### config.mk
export PLATFORM = asap7
export DESIGN_NAME = instr_fetch_unit
export DESIGN_NICKNAME = d
export VERILOG_FILES = /design/src/rtl/instr_fetch_unit.sv
export SDC_FILE = /design/constraint.sdc
export NUM_CORES = 1
export LEC_CHECK = 0
export ABC_CLOCK_PERIOD_IN_PS = 610
export BUFFER_PORTS_ARGS = -buffer_cell BUFx4_ASAP7_75t_R
export CAP_MARGIN = 40
export CORE_UTILIZATION = 38
export CORNER = BC
export CTS_BUF_LIST = BUFx4_ASAP7_75t_R
export DETAILED_ROUTE_END_ITERATION = 8
export GPL_TIMING_DRIVEN = 1
export SLEW_MARGIN = 20
export SYNTH_ARGS = -nofsm -noshare
export SYNTH_HDL_FRONTEND = slang
export SYNTH_SLANG_ARGS = --single-unit
### constraint.sdc
# times in ps, capacitances in fF
create_clock -name clk -period 610 [get_ports clk]
set_clock_uncertainty 20 [all_clocks]
set_input_delay 30.5 -clock clk [delete_from_list [all_inputs] [get_ports clk]]
set_output_delay 30.5 -clock clk [all_outputs]
set_load 3 [all_outputs]
### src/rtl/instr_fetch_unit.sv
// Instruction fetch front end: owns the PC, issues one outstanding imem request at a time and
// presents one instruction to decode. Optional perf counters are built when FETCH_PERF_EN is defined.
module instr_fetch_unit #(
  parameter logic [31:0] RESET_PC  = 32'h0000_0000,
  parameter logic [31:0] NOP_INSTR = 32'h0000_0013
) (
  input  logic        clk,
  input  logic        rst_n,
  output logic        imem_req,
  output logic [31:0] imem_addr,
  input  logic        imem_gnt,
  input  logic        imem_rvalid,
  input  logic [31:0] imem_rdata,
  output logic [31:0] instr,
  output logic        instr_valid,
  output logic [31:0] pc,
  output logic [31:0] pc_plus4,
  input  logic        stall,
  input  logic        pc_src,
  input  logic [31:0] imm_ext,
`ifdef FETCH_PERF_EN
  output logic [31:0] perf_fetched,
  output logic [31:0] perf_stall,
`endif
  output logic [1:0]  fsm_state
);

  // Handshake: imem_req stays high with a stable imem_addr until imem_gnt is seen in FETCH;
  // read data is taken only in WAIT; instr is consumed downstream when instr_valid && !stall.
  typedef enum logic [1:0] {
    S_FETCH = 2'd0,
    S_WAIT  = 2'd1,
    S_VALID = 2'd2
  } state_t;

  state_t      state_q, state_d;
  logic [31:0] fetch_pc_q, fetch_pc_d;
  logic [31:0] instr_q, instr_d;
  logic [31:0] pc_q, pc_d;
  logic        accept;
  logic [31:0] next_tgt;

  assign accept   = (state_q == S_VALID) && !stall;
  assign next_tgt = (pc_q + imm_ext) & 32'hFFFF_FFFC;

  always_comb begin
    state_d    = state_q;
    fetch_pc_d = fetch_pc_q;
    instr_d    = instr_q;
    pc_d       = pc_q;
    case (state_q)
      S_FETCH: begin
        if (imem_gnt) state_d = S_WAIT;
      end
      S_WAIT: begin
        if (imem_rvalid) begin
          instr_d = imem_rdata;
          pc_d    = fetch_pc_q;
          state_d = S_VALID;
        end
      end
      S_VALID: begin
        // Redirect only on the accept cycle; a stalled instruction ignores pc_src/imm_ext.
        if (accept) begin
          fetch_pc_d = pc_src ? next_tgt : (pc_q + 32'd4);
          instr_d    = NOP_INSTR;
          state_d    = S_FETCH;
        end
      end
      default: state_d = S_FETCH;
    endcase
  end

  always_ff @(posedge clk) begin
    if (!rst_n) begin
      state_q    <= S_FETCH;
      fetch_pc_q <= RESET_PC;
      instr_q    <= NOP_INSTR;
      pc_q       <= RESET_PC;
    end else begin
      state_q    <= state_d;
      fetch_pc_q <= fetch_pc_d;
      instr_q    <= instr_d;
      pc_q       <= pc_d;
    end
  end

`ifdef FETCH_PERF_EN
  always_ff @(posedge clk) begin
    if (!rst_n) begin
      perf_fetched <= 32'd0;
      perf_stall   <= 32'd0;
    end else begin
      if (accept) perf_fetched <= perf_fetched + 32'd1;
      if ((state_q == S_VALID) && stall) perf_stall <= perf_stall + 32'd1;
    end
  end
`endif

  // Request is masked while reset is asserted so nothing leaves during reset cycles.
  assign imem_req    = rst_n && (state_q == S_FETCH);
  assign imem_addr   = fetch_pc_q;
  assign instr       = instr_q;
  assign instr_valid = (state_q == S_VALID);
  assign pc          = pc_q;
  assign pc_plus4    = pc_q + 32'd4;
  assign fsm_state   = state_q;

endmodule

## After elaboration in Yosys (flattened, before gate mapping)

Cells that the tools add are included.

- Register bits: 98
- Output and inout port bits: 132

- $add $sub $neg: 2
- Reductions and logical operators: 9
- Eq/ne operators: 5
- Mux-type cells: 8

Operators with widths:

| cell | count |
|---|---|
| $mux W32 | 3 |
| $pmux W32 S2 | 1 |
| $add A32 B3 Y32 const B | 1 |
| $add A32 B32 Y32 | 1 |
| $mux W2 | 3 |
| $pmux W2 S3 | 1 |
| $reduce_and A3 Y1 | 2 |
| $ne A2 B2 Y1 const B | 2 |
| $reduce_and A2 Y1 | 2 |
| $eq A2 B1 Y1 const B | 1 |
| $eq A2 B2 Y1 const B | 1 |
| $logic_and A1 B1 Y1 | 2 |
| $logic_not A2 Y1 | 1 |
| $ne A2 B1 Y1 const B | 1 |
| $reduce_bool A2 Y1 | 1 |
| $logic_not A1 Y1 | 1 |

## Depth between registers and ports, before layout

Gate-level depths: netlist (run 1).

- Depth in word-level cells: 4
- Gate-level depth with buffers: 11
- Depth with buffers taken out: 9

## Worst setup path before layout (run 1)

Ideal clock, no wire load.

- Path type: flip-flop to flip-flop
- Start point: register pc_q[2], in the netlist pc[2]
- End point: register fetch_pc_q[30], in the netlist imem_addr[30]
- Library setup time: 6.9 ps
- Arrival: 321.0 ps
- Stages on the path, launching flop included: 12
- Path slack: 262.0 ps
- Required time: 583.1 ps
- Buffers on the path: 2
- Path through: DFFHQNx1 -> BUFx6f -> OR5x1 -> OR4x1 -> BUFx6f -> OR3x2 -> OR5x1 -> OR3x2 -> AND2x4 -> OR3x1 -> OA211x2 -> OA21x2

- Word-level cells in the longest chain between the ends: 2

RTL lines:

| item | RTL line | RTL |
|---|---|---|
| start: declaration | 39 | `logic [31:0] pc_q, pc_d;` |
| start signal: assignment | 84 | `pc_q <= pc_d;` |
| $add A32 B3 Y32 | n/a |  |
| named net pc_plus4[30] | 17 | `output logic [31:0] pc_plus4,` |
| $mux W32 | 65 | `fetch_pc_d = pc_src ? next_tgt : (pc_q + 32'd4);` |
| end signal: assignment | 82 | `fetch_pc_q <= fetch_pc_d;` |
| end: declaration | 37 | `logic [31:0] fetch_pc_q, fetch_pc_d;` |

The timed path passes the listed nets, and every way through them passes these cells.
A chain may end at the register's enable or synchronous reset.

## Worst setup path after layout (run 1)

- Start point: register pc_q[2], in the netlist pc[2]
- End point: output pc_plus4[31]

- Word-level cells in the longest chain between the ends: 1

RTL lines:

| item | RTL line | RTL |
|---|---|---|
| $add A32 B3 Y32 | 106 | `assign pc_plus4 = pc_q + 32'd4;` |
| end: declaration | 17 |  |

No other way between the ends.

==> results of run 1 <==
## what timing repair did
action	CTS	global route
hold buffers	71	0
resized for setup	0	0
hold endpoints to repair	35	0
## sequential cells by signal, indices dropped and copies added, names as in the netlist
name / count
imem_addr: 32
instr: 32
pc: 32
fsm_state: 2
## power groups by stage
stage	sequential, W	combinational, W	clock (W)
detailed placement	0.000276	0.000214	0
global placement	0.000276	0.000213	0
CTS	0.000266	0.000225	0.000163
floorplan	0.000273	0.000158	0
finish	0.000266	0.000225	0.000160
global route	0.000267	0.000234	0.000171
## layer usage
metal  wire (µm)  global-route usage (%)  up-vias  share of wire (%)
M7             0                       0        -                  0
M6             0                       0        0                  0
M5            94                    2.51        0                3.3
M4           243                    2.52      115                8.5
M3          1320                    19.0      491                 46
M2          1200                    23.4     4979                 42
M1             -                       -     3514                  -
## through the flow
stage,power [W],worst slack [ps],hold WS [ps],utilization [%],std cells
2_1_floorplan,0.000431,262,21.8,-,892
3_3_place_gp,0.000489,246,23.1,46.3,1165
3_5_place_dp,0.000490,241,23.5,46.6,1170
4_1_cts,0.000654,187,6.27,49.5,1257
5_1_grt,0.000672,178,5.51,49.5,1257
6_report,0.000651,188,5.06,49.5,1257
## Yosys cell counts
master,count,share of area (%)
AO221x1,9,1.2
MAJx2,11,1.3
OR5x1,5,0.54
OR3x2,2,0.19
AO31x2,2,0.43
BUFx6f,2,0.27
INVx1,117,4.8
XOR2x2,9,1.3
OR4x1,8,0.76
BUFx2,50,3.4
OR2x2,18,1.5
AOI211x1,6,0.98
OAI21x1,8,0.87
NAND3x1,3,0.45
AO211x2,4,0.87
OA31x2,6,1.2
AOI21x1,12,1.3
AND2x4,1,0.14
AND3x1,26,2.1
NOR3x1,3,0.45
AND4x1,5,0.48
OAI22x1,2,0.27
XNOR2x2,67,10
AO222x2,1,0.16
AND2x2,109,8.9
OA211x2,63,6.9
NAND2x1,63,5.1
AND5x1,2,0.22
AO22x1,41,5.0
DFFHQNx1,98,27
AO32x1,5,0.54
NOR2x1,16,1.3
OR3x1,21,1.7
AO21x1,60,4.9
OA21x2,35,3.3
AOI221x1,2,0.38
## cell type report
| type | count | area share, % |
|---|---|---|
| Multi-Input combinational cell | 625 | 51.1 |
| Sequential cell | 98 | 21.0 |
| Timing Repair Buffer | 279 | 19.7 |
| Inverter | 117 | 3.75 |
| Tap cell | 122 | 2.61 |
| Clock inverter | 7 | 1.24 |
| Clock buffer | 9 | 0.674 |
## final timing paths
path	startpoint	slack [ps]	to	cells past startpoint
hold / removal	rst_n	5	instr[0]	2
setup reg to reg	pc[2]	238	imem_addr[30]	9
setup / recovery	pc[2]	188	pc_plus4[31]	7
hold reg to reg	instr[1]	27	instr[1]	2
## cell families (layout without fill, tap and decap cells)
family	after synthesis	after routing	share of synthesized area [%]
buf+inv	169	412	8.44
flops	98	98	26.6
fa+ha+maj	11	11	1.35
simple gates	282	282	23.9
xor+xnor	76	76	11.4
compound gates	256	256	28.4
==> flow_metrics.py, run 1 <==
metrics = {
    "pwr": {
        "power_density_nw_per_um2": 4780,
        "seq_power_share_pct": 40.9,
        "power_switching_w": 0.000222,
        "ir_drop_mv": 1.08,
        "internal-power_w": 0.000429,
        "pwr-share-clk_pct": 24.6,
        "power.share.combinational_pct": 34.5,
        "p_sw_share_pct": 34.1,
        "p_leak_nw": 99.4,
    },
    "finish": {
        "final_common_cell": "BUFx4",
        "fin_area_um2": 136,
        "area_growth_pct": 27.1,
        "multiInputGateArea_um2": 69.6,
        "antennaDiodeCount": 0,
        "seq_area_um2": 28.6,
        "layout-drive-gt1-share_pct": 55.0,
        "final.fill_count": 1473,
        "final_cell_mix": "BUFx4 (210), INVx1 (117), AND2x2 (109), DFFHQNx1 (98), BUFx2 (71)",
        "fin_nets": 1200,
    },
    "worst_setup_path": {
        "max_stage_delay_ps": 58,
        "crit_buf_inv": 1,
        "arrival_ps": 371,
        "worstSetupPathType": "reg -> out",
        "crit_path_start_kind": "flop",
        "critPathSlowestCell": "DFFHQNx1",
        "path_cells": "OR5x1, OR4x1, OR3x2, OR5x1, OR3x2, XNOR2x2, BUFx4",
        "cp_top_family": "simple AND/OR/NAND/NOR gates",
        "cp.required_ps": 560,
        "path_max_fanout": 8,
        "end_kind": "output port",
    },
    "timing": {
        "min_period_over_period_pct": 69.1,
        "fin_crit_ps": 422,
        "rsz0062_at_grt": "false",
        "setup_tns_ps": 0,
        "worst_slew_pin_slew_ps": 142,
        "finalHoldViolCount": 0,
        "drv_slew": 0,
        "max_freq_mhz": 2370,
        "setup_viol": 0,
        "slew_headroom_pct": 55.7,
    },
    "die": {
        "die_w_um": 18.8,
        "die_y_um": 18.8,
        "core-area_um2": 276,
        "pin_count": 202,
        "start_util_pct": 38.9,
        "dieArea_um2": 353,
        "num_rows": 61,
    },
    "synth": {
        "synthDistinctLibCells": 36,
        "syn-num-nets": 962,
        "syn_area_um2": 107,
        "yosysSeqAreaShare_pct": 26.6,
        "ys_ff_latch": 98,
        "netlist_instances": 892,
        "yosysWarnings": 1,
        "synth_area_per_cell_um2": 0.120,
    },
    "clock_network": {
        "cts_max_level": 3,
        "clock_path_buffers": 2,
        "root_buffer": "BUFx4",
        "clk_pin_slew_ps": 28,
        "insertion_delay_ps": 53,
        "cts-buffers-inserted": 9,
        "cts_sinks": 98,
        "cts_setup_buffers": 0,
        "cts_tree": "built",
    },
    "grt": {
        "grt_pass1_vias": 8447,
        "grt_max_degree": 100,
        "grt.total_usage_pct": 9.70,
        "grt_pass1_wl_um": 4350,
        "grt_overflow": 0,
    },
    "drt": {
        "wirelength_um": 2860,
        "vias": 9099,
        "drtPass1Iterations": 4,
        "routedWlPerCell_um": 2.27,
        "post_drt_via_cell_ratio": 7.24,
        "drt_iter0_markers": 194,
        "drc": 0,
        "ant_nets": 0,
    },
    "hold_path": {
        "hold_class": "in -> reg",
    },
    "run_status": {
        "outcome": "finished clean",
    },
    "flow_run": {
        "cap_violations": 0,
    },
    "placed_design": {
        "place.gp.congestion": 0.564,
        "placed_cell_area_um2": 129,
        "io_buffers": 201,
        "hpwl_um": 2140,
    },
}
Power figures use the tool's default switching activity.
==> run 2, diff against run 1 <==
- ABC_CLOCK_PERIOD_IN_PS: 610 -> 340
- clock period: 610 -> 340 ps (I/O delays scaled with it)
==> run 2 against run 1 <==
Against the previous run: the run now ends with setup timing unresolved; global-route usage increased by 0.35 points; critical path depth unchanged; sequential power is 78% higher; worst setup slack worse by 190 ps; non-clock buffer count grew 59; register-to-register slack lost 210 ps; flip-flop and latch count stayed put; total power rose by 82%; clock-buffer cell count did not move; combinational power is 88% higher; worst hold slack lost 1.4 ps; core utilization is 1.7 points higher; largest cell class unchanged; highest routed layer unchanged.
==> flow_metrics.py, run 2 (synthesis results as in run 1) <==
metrics = {
    "worst_setup_path": {
        "cp_top_family": "simple AND/OR/NAND/NOR gates",
        "cp.required_ps": 303,
        "crit_path_start_kind": "flop",
        "end_kind": "output port",
        "path_max_fanout": 3,
        "path_cells": "OR5x1, OR4x1, OR3x2, OR5x1, OR3x2, XNOR2x2, BUFx6f",
        "arrival_ps": 305,
        "worstSetupPathType": "reg -> out",
        "critPathSlowestCell": "DFFHQNx1",
        "crit_start": "pc[6]",
        "max_stage_delay_ps": 41,
        "crit_buf_inv": 1,
        "r2r-start": "pc[6]",
    },
    "finish": {
        "fin_nets": 1259,
        "area_growth_pct": 31.6,
        "layout-drive-gt1-share_pct": 57.3,
        "final_cell_mix": "BUFx4 (204), INVx1 (117), AND2x2 (109), BUFx2 (109), DFFHQNx1 (98)",
        "final_common_cell": "BUFx4",
        "fin_util_pct": 51.2,
        "layout.cells.non_filler": 1316,
        "antennaDiodeCount": 0,
    },
    "timing": {
        "rsz0062_at_grt": "true",
        "slew_headroom_pct": 36.6,
        "final.setup.worst_slack_ps": -1.77,
        "setup_tns_ps": -1.77,
        "fin_crit_ps": 342,
        "drv_slew": 0,
        "max_freq_mhz": 2930,
        "setup_viol": 1,
        "whs_ps": 3.70,
        "min_period_over_period_pct": 101,
        "worst_slew_pin_slew_ps": 203,
        "finalHoldViolCount": 0,
    },
    "clock_network": {
        "clk_pin_slew_ps": 27,
        "cts_max_level": 3,
        "root_buffer": "BUFx4",
        "cts_tree": "built",
        "clock_path_buffers": 2,
        "cts_sinks": 98,
        "cts-buffers-inserted": 9,
        "insertion_delay_ps": 53,
    },
    "placed_design": {
        "placed_cells": 1181,
        "place.gp.congestion": 0.574,
        "hpwl_um": 2080,
        "io_buffers": 201,
    },
    "die": {
        "die_w_um": 18.8,
        "dieArea_um2": 353,
        "num_rows": 61,
        "pin_count": 202,
        "core-area_um2": 276,
        "start_util_pct": 38.9,
        "die_y_um": 18.8,
    },
    "drt": {
        "drt_iter0_markers": 191,
        "route.m4.wl_um": 259,
        "m2_length_um": 1220,
        "wirelength_um": 2940,
        "ant_nets": 0,
        "m3_length_um": 1360,
        "drtPass1Iterations": 6,
        "drc": 0,
        "post_drt_via_cell_ratio": 6.97,
        "vias": 9174,
        "routedWlPerCell_um": 2.23,
    },
    "pwr": {
        "p_leak_nw": 105,
        "total_power_w": 0.00118,
        "ir_drop_mv": 2.40,
        "power_density_nw_per_um2": 8390,
    },
    "grt": {
        "grt_pass1_wl_um": 4520,
        "grt.total_usage_pct": 10.0,
        "grt_overflow": 0,
        "grt_max_degree": 100,
        "grt_pass1_vias": 8715,
    },
    "flow_run": {
        "cap_violations": 0,
    },
    "run_status": {
        "outcome": "finished with violations",
        "failed_checks": "setup timing",
    },
    "hold_path": {
        "hold_class": "in -> reg",
        "hold_start": "imm_ext[31]",
    },
}
-- run 2: cell type report --
type / instances / area (µm²)
Clock inverter: 7 / 1.82
Tap cell: 122 / 3.56
Inverter: 117 / 5.12
Timing Repair Buffer: 338 / 31.5
Multi-Input combinational cell: 625 / 69.7
Fill cell: 1475 / 135
Clock buffer: 9 / 0.919
Sequential cell: 98 / 28.6
-- run 2: worst paths after layout --
| path | end | slack, ps | depth (start not counted) |
|---|---|---|---|
| hold reg to reg | instr[1] | 28 | 2 |
| hold / removal | imem_addr[31] | 4 | 4 |
| setup reg to reg | imem_addr[31] | 28 | 11 |
| setup / recovery | pc_plus4[31] | -2 | 7 |
-- run 2: worst register-to-register path, stage delays in order, from the launching register on --
cell and delay (ps):
DFFHQNx1 41, BUFx3 15, BUFx3 13, INVx1 21
AO22x1 23, AO32x1 21, AO21x1 21, AOI221x1 32
OR3x1 33, AND5x1 23, OR4x1 23, OA211x2 25
-- run 2: power breakdown --
part	switching [W]	leakage, nW	internal (W)
Clock	0.000198	1.46	0.0000884
Sequential	0.0000156	16.0	0.000458
Combinational	0.000189	87.5	0.000235
-- run 2: what timing repair did --
item | in CTS | in global routing
setup buffers | 4 | 6
pin swaps | 8 | 9
resized for setup | 4 | 8
hold buffers | 109 | 0
endpoints found under the setup margin | 3 | 6
endpoints found under the hold margin | 38 | 0
-- run 2: through the flow --
stage	setup slack [ps]	area (µm²)
after global routing	-11.8	141
after floorplan	-6.92	107
after CTS	-9.70	140
final	-1.77	141
after detailed placement	15.5	129
after global placement	17.6	129
-- run 2: routing by layer --
layer	track usage [%]	vias up	part of all wire, %
M1	-	3632	-
M2	24.2	4937	42
M3	19.7	499	46
M4	2.76	106	8.8
M5	2.36	0	3.1
M6	0	0	0
M7	0	-	0
